Note: the PDK is modified. The flow below ran on ASAP7 with modified .lib files, in which the cells' delays, pin capacitances and power were randomly rescaled. The results are therefore not those of the original ASAP7. The other PDK files (.lef, .gds, wire RC) are unchanged.

File: src/rtl/fetch_unit.sv
// fetch_unit: instruction fetch with one outstanding memory request, stall hold and redirect squashing.
module fetch_unit #(
    parameter logic [31:0] RESET_PC = 32'h0000_0000
) (
    input  logic        clk,
    input  logic        rst,
    input  logic        Stall,
    input  logic        PCSrcE,
    input  logic [31:0] PCTargetE,
    output logic        imem_req,
    output logic [31:0] imem_addr,
    input  logic        imem_rvalid,
    input  logic [31:0] imem_rdata,
    output logic [31:0] InstrF,
    output logic [31:0] PCF,
    output logic [31:0] PCPlus4F,
    output logic        ValidF
);
    localparam logic [31:0] NOP = 32'h0000_0013;
    typedef enum logic [1:0] {IDLE, WAIT, HOLD, DISCARD} state_e;
    state_e      state_q, state_d;
    logic [31:0] pc_q, pc_d, instr_q, instr_d, target;
    logic        valid_q, valid_d;
    assign target   = {PCTargetE[31:2], 2'b00};
    assign PCF      = pc_q;
    assign PCPlus4F = pc_q + 32'd4;
    assign InstrF   = instr_q;
    assign ValidF   = valid_q;
    always_comb begin
        state_d   = state_q;
        pc_d      = pc_q;
        instr_d   = instr_q;
        valid_d   = valid_q;
        imem_req  = 1'b0;
        imem_addr = pc_q;
        case (state_q)
            IDLE: begin
                imem_req  = 1'b1;
                pc_d      = PCSrcE ? target : pc_q;
                imem_addr = pc_d;
                state_d   = WAIT;
            end
            WAIT: begin
                if (PCSrcE) begin
                    pc_d    = target;
                    state_d = imem_rvalid ? IDLE : DISCARD;
                end else if (imem_rvalid) begin
                    instr_d = imem_rdata;
                    valid_d = 1'b1;
                    state_d = HOLD;
                end
            end
            HOLD: begin
                // a redirect overrides a stall
                if (PCSrcE || !Stall) begin
                    imem_req  = 1'b1;
                    pc_d      = PCSrcE ? target : PCPlus4F;
                    imem_addr = pc_d;
                    valid_d   = 1'b0;
                    instr_d   = NOP;
                    state_d   = WAIT;
                end
            end
            DISCARD: begin
                pc_d    = PCSrcE ? target : pc_q;
                state_d = imem_rvalid ? IDLE : DISCARD;
            end
            default: state_d = IDLE;
        endcase
        if (rst) imem_req = 1'b0;
    end
    always_ff @(posedge clk) begin
        if (rst) begin
            state_q <= IDLE;
            pc_q    <= RESET_PC;
            instr_q <= NOP;
            valid_q <= 1'b0;
        end else begin
            state_q <= state_d;
            pc_q    <= pc_d;
            instr_q <= instr_d;
            valid_q <= valid_d;
        end
    end
endmodule

File: config.mk
export PLATFORM = asap7
export DESIGN_NAME = fetch_unit
export DESIGN_NICKNAME = d
export VERILOG_FILES = /design/src/rtl/fetch_unit.sv
export SDC_FILE = /design/constraint.sdc
export NUM_CORES = 1
export LEC_CHECK = 0
export ABC_AREA = 1
export BUFFER_PORTS_ARGS = -buffer_cell BUFx2_ASAP7_75t_R
export CAP_MARGIN = 0
export CELL_PAD_IN_SITES_DETAIL_PLACEMENT = 1
export CELL_PAD_IN_SITES_GLOBAL_PLACEMENT = 1
export CORE_AREA = 1 1 13.4 16.7
export CORNER = TC
export CTS_CLUSTER_DIAMETER = 10
export CTS_CLUSTER_SIZE = 8
export DETAILED_ROUTE_END_ITERATION = 10
export DIE_AREA = 0 0 14.4 17.7
export HOLD_SLACK_MARGIN = 3.0
export PLACE_DENSITY = 0.95
export RECOVER_POWER = 100
export SYNTH_ARGS = -nofsm -noshare
export SYNTH_HDL_FRONTEND = slang
export SYNTH_SLANG_ARGS = --single-unit
export TC_NLDM_LIB_FILES = /design/modified/asap7sc7p5t_AO_RVT_TT_nldm_211120.lib /design/modified/asap7sc7p5t_INVBUF_RVT_TT_nldm_220122.lib /design/modified/asap7sc7p5t_OA_RVT_TT_nldm_211120.lib /design/modified/asap7sc7p5t_SIMPLE_RVT_TT_nldm_211120.lib /design/modified/asap7sc7p5t_SEQ_RVT_TT_nldm_220123.lib
File: constraint.sdc
# times in ps, capacitances in fF
create_clock -name clk -period 490 [get_ports clk]
set_clock_uncertainty 20 [all_clocks]
set_input_delay 73.5 -clock clk [delete_from_list [all_inputs] [get_ports clk]]
set_output_delay 73.5 -clock clk [all_outputs]
set_load 0.5 [all_outputs]
File: asap7_excerpts/config.mk
# Excerpt of asap7/config.mk
# The design's config.mk overrides what is set with ?=.
export DONT_USE_CELLS          = *x1p*_ASAP7* *xp*_ASAP7*
export DONT_USE_CELLS          += SDF* ICG*
export IO_PLACER_H             ?= M4
export IO_PLACER_V             ?= M5
export PLACE_DENSITY ?= 0.60
export MIN_ROUTING_LAYER       ?= M2
export MIN_CLK_ROUTING_LAYER   ?= M4
export MAX_ROUTING_LAYER       ?= M7
File: asap7_excerpts/tech.lef
# Excerpt of asap7/lef/asap7_tech_1x_201209.lef
LAYER M1
  TYPE ROUTING ;
  DIRECTION VERTICAL ;
  PITCH 0.036 ;
  WIDTH 0.018 ;
END M1
LAYER M2
  TYPE ROUTING ;
  DIRECTION HORIZONTAL ;
  WIDTH 0.018 ;
  PITCH 0.045 0.036 ;
END M2
LAYER M3
  TYPE ROUTING ;
  DIRECTION VERTICAL ;
  PITCH 0.036 ;
  WIDTH 0.018 ;
END M3
LAYER M4
  TYPE ROUTING ;
  DIRECTION HORIZONTAL ;
  PITCH 0.048 ;
  WIDTH 0.024 ;
END M4
LAYER M5
  TYPE ROUTING ;
  DIRECTION VERTICAL ;
  PITCH 0.048 ;
  WIDTH 0.024 ;
END M5
LAYER M6
  TYPE ROUTING ;
  DIRECTION HORIZONTAL ;
  PITCH 0.064 ;
  WIDTH 0.032 ;
END M6
LAYER M7
  TYPE ROUTING ;
  DIRECTION VERTICAL ;
  PITCH 0.064 ;
  WIDTH 0.032 ;
  TYPE ROUTING ;
  DIRECTION VERTICAL ;
END M7
# Excerpt of asap7/lef/asap7sc7p5t_28_R_1x_220121a.lef
SITE asap7sc7p5t
  CLASS CORE ;
  SIZE 0.054 BY 0.270 ;
END asap7sc7p5t
File: asap7_excerpts/setRC.tcl
# Excerpt of asap7/setRC.tcl
# kohm/um and fF/um, for estimates until the routed wires are extracted.
set_layer_rc -layer M2 -resistance 4.62311E-02 -capacitance 1.84542E-01
set_layer_rc -layer M3 -resistance 3.63251E-02 -capacitance 1.53955E-01
set_layer_rc -layer M4 -resistance 2.03083E-02 -capacitance 1.89434E-01
set_layer_rc -layer M5 -resistance 1.93005E-02 -capacitance 1.71593E-01
set_layer_rc -layer M6 -resistance 1.18619E-02 -capacitance 1.76146E-01
set_layer_rc -layer M7 -resistance 1.25311E-02 -capacitance 1.47030E-01
set_wire_rc -signal -resistance 3.23151E-02 -capacitance 1.73323E-01
set_wire_rc -clock -resistance 5.13971E-02 -capacitance 1.44549E-01
File: asap7_excerpts/modified/cells.lib
/* modified .lib: these are not the original PDK's values */
/* An excerpt, not the whole library; the values are the modified ones that the flow read. It holds,
   for a selection of cell families, the type with the most total area after synthesis. Some cells
   of the worst setup path after synthesis are included. Some of that path's arcs have their delay
   table, with only the index points near the path's slews and loads. Where several tables fit an
   arc's edges, the slowest sets its delay; tables that set no delay on this path are left out. The
   other tables are samples, cut to their first index points. Units and nominal conditions, the same
   in each file, are given once. Other cells, attributes and tables are omitted. */
/* /design/modified/asap7sc7p5t_AO_RVT_TT_nldm_211120.lib (modified) */
library (asap7sc7p5t_AO_RVT_TT_nldm_211120) {
  delay_model : table_lookup;
  capacitive_load_unit (1,ff);
  leakage_power_unit : "1pW";
  time_unit : "1ps";
  voltage_unit : "1V";
  nom_voltage : 0.7;
  lu_table_template (delay_template_7x7_x1) {
    variable_1 : input_net_transition;
    variable_2 : total_output_net_capacitance;
  }
  cell (AO21x2_ASAP7_75t_R) {
    area : 0.10206;
    pin (Y) {
      direction : output;
      function : "(A1 * A2) + (B)";
      timing () {
        related_pin : "A1";
        timing_sense : positive_unate;
        timing_type : combinational;
        cell_fall (delay_template_7x7_x1) {
          index_1 ("5, 10");
          index_2 ("1.44, 2.88");
          values ( \
            "14.815, 16.9465", \
            "15.6719, 17.7925" \
          );
        }
      }
    }
    pin (A1) {
      direction : input;
      capacitance : 0.63979;
      rise_capacitance : 0.63979;
      fall_capacitance : 0.631081;
    }
    pin (A2) {
      direction : input;
      capacitance : 0.65757;
      rise_capacitance : 0.65757;
      fall_capacitance : 0.657108;
    }
    pin (B) {
      direction : input;
      capacitance : 0.658313;
      rise_capacitance : 0.649987;
      fall_capacitance : 0.658313;
    }
  }
  cell (AOI21x1_ASAP7_75t_R) {
    area : 0.11664;
    leakage_power () {
      value : 105.376;
    }
    pin (Y) {
      direction : output;
      function : "(!A1 * !B) + (!A2 * !B)";
    }
    pin (A1) {
      direction : input;
      capacitance : 1.2794;
      rise_capacitance : 1.26365;
      fall_capacitance : 1.2794;
    }
    pin (A2) {
      direction : input;
      capacitance : 1.10778;
      rise_capacitance : 1.10778;
      fall_capacitance : 1.10683;
    }
    pin (B) {
      direction : input;
      capacitance : 1.30453;
      rise_capacitance : 1.30453;
      fall_capacitance : 1.30226;
    }
  }
}
/* /design/modified/asap7sc7p5t_INVBUF_RVT_TT_nldm_220122.lib (modified) */
library (asap7sc7p5t_INVBUF_RVT_TT_nldm_211120) {
  lu_table_template (delay_template_7x7_x1) {
    variable_1 : input_net_transition;
    variable_2 : total_output_net_capacitance;
  }
  cell (BUFx12f_ASAP7_75t_R) {
    area : 0.26244;
    pin (Y) {
      direction : output;
      function : "A";
      timing () {
        related_pin : "A";
        timing_sense : positive_unate;
        timing_type : combinational;
        cell_fall (delay_template_7x7_x1) {
          index_1 ("5, 10, 20, 40");
          index_2 ("5.76, 11.52, 23.04");
          values ( \
            "13.9777, 16.0077, 19.394", \
            "15.5844, 17.6199, 21.023", \
            "18.5953, 20.6234, 24.0029", \
            "23.7264, 25.8214, 29.2943" \
          );
        }
      }
    }
    pin (A) {
      direction : input;
      capacitance : 2.99889;
      rise_capacitance : 2.99889;
      fall_capacitance : 2.997;
    }
  }
  cell (BUFx2_ASAP7_75t_R) {
    area : 0.0729;
    leakage_power () {
      value : 171.897;
    }
    pin (Y) {
      direction : output;
      function : "A";
    }
    pin (A) {
      direction : input;
      capacitance : 0.683877;
      rise_capacitance : 0.683877;
      fall_capacitance : 0.683814;
    }
  }
  cell (INVx1_ASAP7_75t_R) {
    area : 0.04374;
    leakage_power () {
      value : 66.5064;
    }
    pin (Y) {
      direction : output;
      function : "!A";
    }
    pin (A) {
      direction : input;
      capacitance : 0.681921;
      rise_capacitance : 0.681921;
      fall_capacitance : 0.681612;
    }
  }
  cell (INVx4_ASAP7_75t_R) {
    area : 0.08748;
    pin (Y) {
      direction : output;
      function : "!A";
      timing () {
        related_pin : "A";
        timing_sense : negative_unate;
        timing_type : combinational;
        cell_fall (delay_template_7x7_x1) {
          index_1 ("20, 40");
          index_2 ("5.76, 11.52");
          values ( \
            "6.79177, 9.49192", \
            "9.0506, 12.6835" \
          );
        }
      }
    }
    pin (A) {
      direction : input;
      capacitance : 2.5701;
      rise_capacitance : 2.56971;
      fall_capacitance : 2.5701;
    }
  }
}
/* /design/modified/asap7sc7p5t_OA_RVT_TT_nldm_211120.lib (modified) */
library (asap7sc7p5t_OA_RVT_TT_nldm_211120) {
  lu_table_template (delay_template_7x7_x1) {
    variable_1 : input_net_transition;
    variable_2 : total_output_net_capacitance;
  }
  cell (OAI21x1_ASAP7_75t_R) {
    area : 0.11664;
    leakage_power () {
      value : 177.908;
    }
    pin (Y) {
      direction : output;
      function : "(!A1 * !A2) + (!B)";
      timing () {
        related_pin : "B";
        timing_sense : negative_unate;
        timing_type : combinational;
        when : "(!A1 * A2)";
        cell_fall (delay_template_7x7_x1) {
          index_1 ("5, 10, 20");
          index_2 ("0.72, 1.44, 2.88");
          values ( \
            "4.44282, 5.61325, 7.86877", \
            "5.30032, 6.41655, 8.69497", \
            "6.70572, 8.1034, 10.4614" \
          );
        }
      }
    }
    pin (A1) {
      direction : input;
      capacitance : 0.990036;
      rise_capacitance : 0.990036;
      fall_capacitance : 0.976375;
    }
    pin (A2) {
      direction : input;
      capacitance : 0.847722;
      rise_capacitance : 0.847722;
      fall_capacitance : 0.847656;
    }
    pin (B) {
      direction : input;
      capacitance : 1.11311;
      rise_capacitance : 1.11121;
      fall_capacitance : 1.11311;
    }
  }
}
/* /design/modified/asap7sc7p5t_SIMPLE_RVT_TT_nldm_211120.lib (modified) */
library (asap7sc7p5t_SIMPLE_RVT_TT_nldm_211120) {
  lu_table_template (delay_template_7x7_x1) {
    variable_1 : input_net_transition;
    variable_2 : total_output_net_capacitance;
  }
  power_lut_template (power_template_7x7_x1) {
    variable_1 : input_transition_time;
    variable_2 : total_output_net_capacitance;
  }
  cell (AND2x2_ASAP7_75t_R) {
    area : 0.08748;
    leakage_power () {
      value : 136.305;
    }
    pin (Y) {
      direction : output;
      function : "(A * B)";
      timing () {
        related_pin : "A";
        timing_sense : positive_unate;
        timing_type : combinational;
        cell_rise (delay_template_7x7_x1) {
          index_1 ("5, 10, 20");
          index_2 ("1.44, 2.88, 5.76");
          values ( \
            "15.3048, 18.127, 23.0304", \
            "16.2589, 19.0726, 23.9947", \
            "18.0771, 20.886, 25.7956" \
          );
        }
      }
    }
    pin (A) {
      direction : input;
      capacitance : 0.633157;
      rise_capacitance : 0.633157;
      fall_capacitance : 0.615835;
    }
    pin (B) {
      direction : input;
      capacitance : 0.689482;
      rise_capacitance : 0.689093;
      fall_capacitance : 0.689482;
    }
  }
  cell (NAND2x1_ASAP7_75t_R) {
    area : 0.08748;
    leakage_power () {
      value : 79.3749;
    }
    pin (Y) {
      direction : output;
      function : "(!A) + (!B)";
      timing () {
        related_pin : "B";
        timing_sense : negative_unate;
        timing_type : combinational;
        cell_rise (delay_template_7x7_x1) {
          index_1 ("5, 10, 20");
          index_2 ("0.72, 1.44");
          values ( \
            "4.63045, 6.31543", \
            "5.5891, 7.24273", \
            "7.31962, 9.22895" \
          );
        }
      }
      internal_power () {
        related_pin : "B";
        rise_power (power_template_7x7_x1) {
          index_1 ("5, 10");
          index_2 ("0.72, 1.44");
          values ( \
            "0.143482, 0.14919", \
            "0.137838, 0.142309" \
          );
        }
      }
    }
    pin (A) {
      direction : input;
      capacitance : 0.891165;
      rise_capacitance : 0.891165;
      fall_capacitance : 0.858574;
    }
    pin (B) {
      direction : input;
      capacitance : 0.891298;
      rise_capacitance : 0.889959;
      fall_capacitance : 0.891298;
    }
  }
  cell (NOR2x1_ASAP7_75t_R) {
    area : 0.08748;
    leakage_power () {
      value : 80.4215;
    }
    pin (Y) {
      direction : output;
      function : "(!A * !B)";
      internal_power () {
        related_pin : "B";
        rise_power (power_template_7x7_x1) {
          index_1 ("5, 10, 20");
          index_2 ("0.72, 1.44");
          values ( \
            "0.132287, 0.13488", \
            "0.128093, 0.132082", \
            "0.125213, 0.127339" \
          );
        }
      }
    }
    pin (A) {
      direction : input;
      capacitance : 0.871183;
      rise_capacitance : 0.838456;
      fall_capacitance : 0.871183;
    }
    pin (B) {
      direction : input;
      capacitance : 0.884947;
      rise_capacitance : 0.884947;
      fall_capacitance : 0.882798;
    }
  }
  cell (NOR2x2_ASAP7_75t_R) {
    area : 0.1458;
    pin (Y) {
      direction : output;
      function : "(!A * !B)";
      timing () {
        related_pin : "A";
        timing_sense : negative_unate;
        timing_type : combinational;
        cell_rise (delay_template_7x7_x1) {
          index_1 ("5, 10");
          index_2 ("5.76, 11.52");
          values ( \
            "15.8421, 25.7643", \
            "17.2099, 27.14" \
          );
        }
      }
    }
    pin (A) {
      direction : input;
      capacitance : 1.67979;
      rise_capacitance : 1.6205;
      fall_capacitance : 1.67979;
    }
    pin (B) {
      direction : input;
      capacitance : 1.78422;
      rise_capacitance : 1.78422;
      fall_capacitance : 1.77786;
    }
  }
  cell (OR3x1_ASAP7_75t_R) {
    area : 0.08748;
    leakage_power () {
      value : 81.0049;
    }
    pin (Y) {
      direction : output;
      function : "(A) + (B) + (C)";
      timing () {
        related_pin : "A";
        timing_sense : positive_unate;
        timing_type : combinational;
        cell_rise (delay_template_7x7_x1) {
          index_1 ("5, 10");
          index_2 ("0.72, 1.44");
          values ( \
            "10.2446, 12.601", \
            "11.5349, 13.8869" \
          );
        }
      }
    }
    pin (A) {
      direction : input;
      capacitance : 0.715726;
      rise_capacitance : 0.715726;
      fall_capacitance : 0.713189;
    }
    pin (B) {
      direction : input;
      capacitance : 0.669205;
      rise_capacitance : 0.655509;
      fall_capacitance : 0.669205;
    }
    pin (C) {
      direction : input;
      capacitance : 0.669551;
      rise_capacitance : 0.654577;
      fall_capacitance : 0.669551;
    }
  }
  cell (XOR2x2_ASAP7_75t_R) {
    area : 0.16038;
    leakage_power () {
      value : 330.227;
    }
    pin (Y) {
      direction : output;
      function : "(A * !B) + (!A * B)";
      timing () {
        related_pin : "A";
        timing_sense : positive_unate;
        timing_type : combinational;
        when : "!B";
        cell_rise (delay_template_7x7_x1) {
          index_1 ("5, 10");
          index_2 ("1.44, 2.88, 5.76");
          values ( \
            "20.8296, 24.3622, 30.4165", \
            "21.9204, 25.4506, 31.5048" \
          );
        }
      }
    }
    pin (A) {
      direction : input;
      capacitance : 0.884004;
      rise_capacitance : 0.805581;
      fall_capacitance : 0.884004;
    }
    pin (B) {
      direction : input;
      capacitance : 0.93315;
      rise_capacitance : 0.93315;
      fall_capacitance : 0.925764;
    }
  }
}
/* /design/modified/asap7sc7p5t_SEQ_RVT_TT_nldm_220123.lib (modified) */
library (asap7sc7p5t_SEQ_RVT_TT_nldm_220123) {
  lu_table_template (delay_template_7x7) {
    variable_1 : input_net_transition;
    variable_2 : total_output_net_capacitance;
  }
  power_lut_template (passive_power_template_7x1) {
    variable_1 : input_transition_time;
  }
  cell (DFFHQNx1_ASAP7_75t_R) {
    area : 0.2916;
    leakage_power () {
      value : 241.224;
    }
    pin (QN) {
      direction : output;
      function : "IQN";
      timing () {
        related_pin : "CLK";
        timing_sense : non_unate;
        timing_type : rising_edge;
        cell_rise (delay_template_7x7) {
          index_1 ("5, 10, 20");
          index_2 ("0.72, 1.44");
          values ( \
            "30.9445, 34.1606", \
            "32.0835, 35.3032", \
            "34.2339, 37.4546" \
          );
        }
      }
    }
    pin (CLK) {
      direction : input;
      capacitance : 0.541199;
      rise_capacitance : 0.540892;
      fall_capacitance : 0.541199;
      internal_power () {
        when : "(!D * !QN)";
        fall_power (passive_power_template_7x1) {
          index_1 ("5, 10, 20");
          values ( \
            "0.395948, 0.393579, 0.389509" \
          );
        }
      }
    }
    pin (D) {
      direction : input;
      capacitance : 0.637057;
      rise_capacitance : 0.637057;
      fall_capacitance : 0.633505;
    }
    ff (IQN,IQNN) {
      clocked_on : "CLK";
      next_state : "!D";
    }
  }
}
Results with the modified .lib:
# Use of the excerpt's cells after synthesis
# synth_cells_by_type
cell	count	total_area_um2
DFFHQNx1	67	19.537
NAND2x1	202	17.671
NOR2x1	76	6.648
INVx1	140	6.124
OAI21x1	50	5.832
AOI21x1	44	5.132
BUFx2	23	1.677
AND2x2	13	1.137
XOR2x2	7	1.123
NOR2x2	4	0.583
BUFx12f	2	0.525
AO21x2	4	0.408
OR3x1	3	0.262
INVx4	1	0.087
other types (18)	113	11.926
all cells	749	78.674

# Cell delays on the worst setup path before layout
# No wires, ideal clock.
# synth_path_start
kind	input port to output port
input_arrival_ps	73.5
# synth_path_arcs
cell	pins	edge_in_out	input_transition_ps	fanout	load_fF	cell_delay_ps
NOR2x2	A -> Y	fall -> rise	0.0	8	9.14	20.3
INVx4	A -> Y	rise -> fall	38.5	10	10.57	11.9
NOR2x2	B -> Y	fall -> rise	13.5	9	9.77	24.3
INVx5	A -> Y	rise -> fall	41.1	10	13.12	12.2
BUFx12f	A -> Y	fall -> fall	14.0	10	8.67	17.8
NAND2x1	B -> Y	fall -> rise	9.0	1	1.11	6.3
OAI21x1	B -> Y	rise -> fall	9.1	2	1.32	6.1
AO21x2	A1 -> Y	fall -> fall	7.7	1	0.50	13.9
# synth_path_end
t_arrival_ps	186.3
required_time_ps	396.5
setup_slack_ps	210.2

Results with the modified .lib:
==> run summary <==
For the worst-skew pair, the clock arrives at the later sink with an insertion delay of 58 ps. The leakage power of the design is about 0.087 uW. The final-layout setup total negative slack came out at 0 ps. DFFHQNx1_ASAP7_75t_R takes more of the synthesized area than any other cell. In this run, CTS created clock tree buffers numbering 9. The flip-flop and latch count after synthesis is 67.

Among all stages on the critical path, the largest delay is contributed by NOR2x1_ASAP7_75t_R. The global-route total usage across every layer is 0.101. The wire length on M4 came out at 231 um. The internal power is roughly 190 uW. The reported net switching power came out at 158 uW. The origin of the worst min-delay path is imem_rdata[6]. The reported max-cap violation count came out at 0. The total count of hold-check failures in the final report is 0. For this run, the number of standard cells in the final layout without fillers is 1,043. The number of nets still failing antenna checks after routing is 0. In the synthesized netlist the dominant register cell turns out to be DFFHQNx1_ASAP7_75t_R. The endpoint identified for the worst register-to-register timing path is PCF[4]$_SDFF_PP0_. For this configuration, the core starts out at a cell density of 0.413. The first detailed-routing pass ran for 4 iterations. TritonCTS built the clock tree. For this run the aggregate overflow at the end of global routing stands at 0. The worst path meets setup with 67.5 ps of slack. Synthesis produced a netlist with a net count of 818. The critical path crosses 8 cells after its start point. The headroom to the max-slew limit came out at 0.143. At the end of the flow, the number of nets in the layout was 994. Broken down by cell family, the worst path's largest delay share belongs to simple AND/OR/NAND/NOR gates.

The post-detailed-route via-to-cell ratio is 6.26. The core utilization of the finished layout came out at 0.498. Of the total power, combinational logic draws 0.340. The startpoint kind of the worst setup timing path is a flip-flop. In this run, placement finished with an instance count of 1,028. Along the worst path, the maximum fanout reaches 28. In the final layout, the share of cells above drive strength 1 is 0.284. Each instance of the synthesized netlist takes up on average approximately 0.11 sq um. The maximum buffer depth of the clock tree came out at 2. Following the worst setup path forward leads to its endpoint at imem_addr[4]. For this run, the top clock speed supported by timing is between 2000 and 2500 MHz. In this run the critical register-to-register path is launched from state_q[0]$_SDFFE_PP0P_. The count of buffers from port buffering came out at 196. Tracing the worst setup path back leads to its startpoint at state_q[0]$_SDFFE_PP0P_. STA classifies the critical path endpoint as a primary output.

The number of buffers and inverters on the critical path is 3. The number of cells on the worst reg-to-reg path came out at 7. The y dimension of the die came out at roughly 18 um.

The largest stage delay on the critical path came out at ~83 ps. The fill cell instance count of the final layout is 1,508. The first global-routing pass estimated 3310 um of wire. The worst-case setup slack after placement came out at around 130 ps. The root buffer cell chosen for the clock tree is BUFx4_ASAP7_75t_R. The clock network power share came out at 0.289. Walking the worst path, the cells encountered are NAND2x2, NOR2x1, INVx5, NAND2x1, INVx1, AO21x1, AO21x1, BUFx2.

Dividing the detail-routed wire length by the instance count gives 2.04 um. Detailed placement ended at an HPWL of between 1500 and 2000 um. For the pin with the worst max-slew slack, the measured transition is 274 ps.

The flow ran to the end, and the final reports show no timing, DRC or antenna violations. The die is 14.4 um wide. The share of the clock period used by the worst path is 0.862. The routed design uses about 1100 um of M3 wire. The worst supply voltage drop on vdd came out at 0.954 mV. Dividing total power by cell area gives a power density of 3670 mW/mm^2. The relative area change from synthesis to final layout came out at 20.4%. The number of global-route vias before repair is 6,653. The worst setup path is of the flip-flop to primary output kind. The via count came out at between 6k and 7k. The core area is 190 sq um. The dominant cell type by count on the critical path is AO21x1_ASAP7_75t_R.

The shortest period the worst path allows is 423 ps. Data on the critical path arrives at its endpoint at 329 ps. The total wire length came out at 2120 um. The count of H-tree levels built during CTS is 3. In the routed design, unresolved DRC markers number 0.

Data on the critical path is required at its endpoint by slightly below 400 ps. The sum of routed wire segments on M2 came out at 721 um. The post-cts gate resize count came out at 0. 199 I/O pins were placed.

The sink count of the clock tree came out at 67. In this run the worst hold path is classified as input pin to flip-flop. The count of distinct cell types in the synthesized netlist came out at 32. The share of synthesized registers carrying an async set or reset came out at 0. The count of mapped cells out of synthesis is ~750. Of the post-synthesis cell area, the dominant cell type holds 0.248.

The cell area after technology mapping came out at 78.7 sq um. The total setup buffers inserted after CTS came out at 0. The share of the Yosys chip area taken by registers is 0.248. Of the total power, the share spent switching nets is 0.454.

By area the synthesized netlist is led by DFFHQNx1_ASAP7_75t_R (25%), NAND2x1_ASAP7_75t_R (22%), NOR2x1_ASAP7_75t_R (8.5%). The routability-driven placement congestion ratio came out at around 0.55. Setup repair after global routing left no endpoint under its margin. Hold is met by 10.4 ps. The sequential share of power is 0.371. The row count is 57. Setup violations remaining at the end of the flow were counted as 0. The register-to-register setup slack came out at 206 ps. The pin count of the biggest net entering global routing is 65. The post-CTS clock slew at the launch and capture registers of the worst setup and hold paths came out at roughly 23 ps. The overall die area is around 250 sq um. For this run, the number of Yosys warnings is 1. The number of antenna repair diodes is 0. The count of final max-slew check failures is 0. The number of buffers inserted by hold repair at cts is 0. In this run, the number of DRC markers left after iteration 0 of detailed routing was between 90 and 100.
[sequential cells by signal, summed over array words and instances, names as in the netlist]
signal   flops
ValidF       1
PCF         32
state_q      2
InstrF      32
[through the flow]
| step | power, uW | cell area [sq um] |
|---|---|---|
| CTS | 351 | 95.0 |
| global placement | 251 | 93.2 |
| detailed placement | 253 | 93.2 |
| finish | 347 | 94.7 |
| floorplan | 219 | 78.7 |
| global route | 363 | 94.7 |
[cells in the final DEF, fill, tap and decap left out]
| cell type | n |
|---|---|
| BUFx2_ASAP7_75t_R | 198 |
| AO21x1_ASAP7_75t_R | 56 |
| BUFx3_ASAP7_75t_R | 1 |
| AOI22x1_ASAP7_75t_R | 6 |
| INVx1_ASAP7_75t_R | 142 |
| AND2x2_ASAP7_75t_R | 13 |
| INVx5_ASAP7_75t_R | 1 |
| OA211x2_ASAP7_75t_R | 1 |
| BUFx4_ASAP7_75t_R | 9 |
| INVx4_ASAP7_75t_R | 3 |
| NAND2x1_ASAP7_75t_R | 203 |
| OR2x2_ASAP7_75t_R | 2 |
| INVx2_ASAP7_75t_R | 2 |
| OR3x1_ASAP7_75t_R | 3 |
| AND2x4_ASAP7_75t_R | 1 |
| AOI21x1_ASAP7_75t_R | 44 |
| AO22x1_ASAP7_75t_R | 7 |
| AO21x2_ASAP7_75t_R | 4 |
| XOR2x1_ASAP7_75t_R | 1 |
| INVx3_ASAP7_75t_R | 2 |
| NOR2x1_ASAP7_75t_R | 78 |
| NAND2x2_ASAP7_75t_R | 1 |
| NAND3x1_ASAP7_75t_R | 6 |
| BUFx8_ASAP7_75t_R | 2 |
| NOR2x2_ASAP7_75t_R | 2 |
| OAI21x1_ASAP7_75t_R | 50 |
| OA22x2_ASAP7_75t_R | 3 |
| BUFx10_ASAP7_75t_R | 1 |
| XOR2x2_ASAP7_75t_R | 7 |
| DFFHQNx1_ASAP7_75t_R | 67 |
| OA21x2_ASAP7_75t_R | 11 |
| AO221x1_ASAP7_75t_R | 2 |
[cell type report]
type                       instances  area, sq um  share of cell area
multi-input combinational        501         49.0               0.518
tap                              114         3.32              0.0351
inverter                         147         6.59              0.0696
clock inverter                     3        0.248             0.00262
sequential                        67         19.5               0.206
timing repair buffer             199         14.5               0.153
clock buffer                      12         1.47              0.0155
[cells in the mapped netlist (7+ instances only)]
library cell          count
NAND2x1_ASAP7_75t_R     202
INVx1_ASAP7_75t_R       140
NOR2x1_ASAP7_75t_R       76
DFFHQNx1_ASAP7_75t_R     67
AO21x1_ASAP7_75t_R       56
OAI21x1_ASAP7_75t_R      50
AOI21x1_ASAP7_75t_R      44
BUFx2_ASAP7_75t_R        23
AND2x2_ASAP7_75t_R       13
OA21x2_ASAP7_75t_R       11
AO22x1_ASAP7_75t_R        7
XOR2x2_ASAP7_75t_R        7
[power groups by stage]
stage               Combinational, uW  Sequential (uW)  Clock [uW]
finish                            118              129         100
global route                      126              130         108
CTS                               120              129         102
detailed placement                119              134           0
global placement                  117              133           0
floorplan                        87.0              132           0
[how the worst min path moves through the flow]
stage	end	slack, ps	depth (start not counted)
finish	InstrF[6]$_SDFFE_PP0P_	10	3
global route	InstrF[29]$_SDFFE_PP0P_	7	3
CTS	InstrF[31]$_SDFFE_PP0P_	9	3
detailed placement	InstrF[6]$_SDFFE_PP0P_	20	3
global placement	InstrF[18]$_SDFFE_PP0P_	19	3
floorplan	ValidF$_SDFFE_PP0P_	18	3
[cell families (layout without fill, tap and decap cells)]
family / after synthesis / after routing / share of synthesized area
AND/OR/NAND/NOR: 309 / 309 / 0.354
AO/OA/AOI/OAI: 184 / 184 / 0.255
buffers and inverters: 181 / 361 / 0.126
flip-flops: 67 / 67 / 0.248
XOR/XNOR: 8 / 8 / 0.0165
[worst reg2reg max path, stage delays in order (launching register included)]
cell and delay, ps:
DFFHQNx1_ASAP7_75t_R 58, NAND2x2_ASAP7_75t_R 32, NOR2x1_ASAP7_75t_R 79, INVx5_ASAP7_75t_R 35, NAND2x1_ASAP7_75t_R 21, INVx1_ASAP7_75t_R 5, AO21x1_ASAP7_75t_R 11, AND2x2_ASAP7_75t_R 16
[routing by layer]
metal | track usage | vias to the layer above | share of wire
M4 | 0.0463 | 110 | 0.11
M5 | 0.0333 | 2 | 0.040
M7 | 0 | - | 0
M2 | 0.192 | 3399 | 0.34
M3 | 0.220 | 383 | 0.51
M6 | 0 | 0 | 0
M1 | - | 2633 | -
Power figures use the tool's default switching activity.
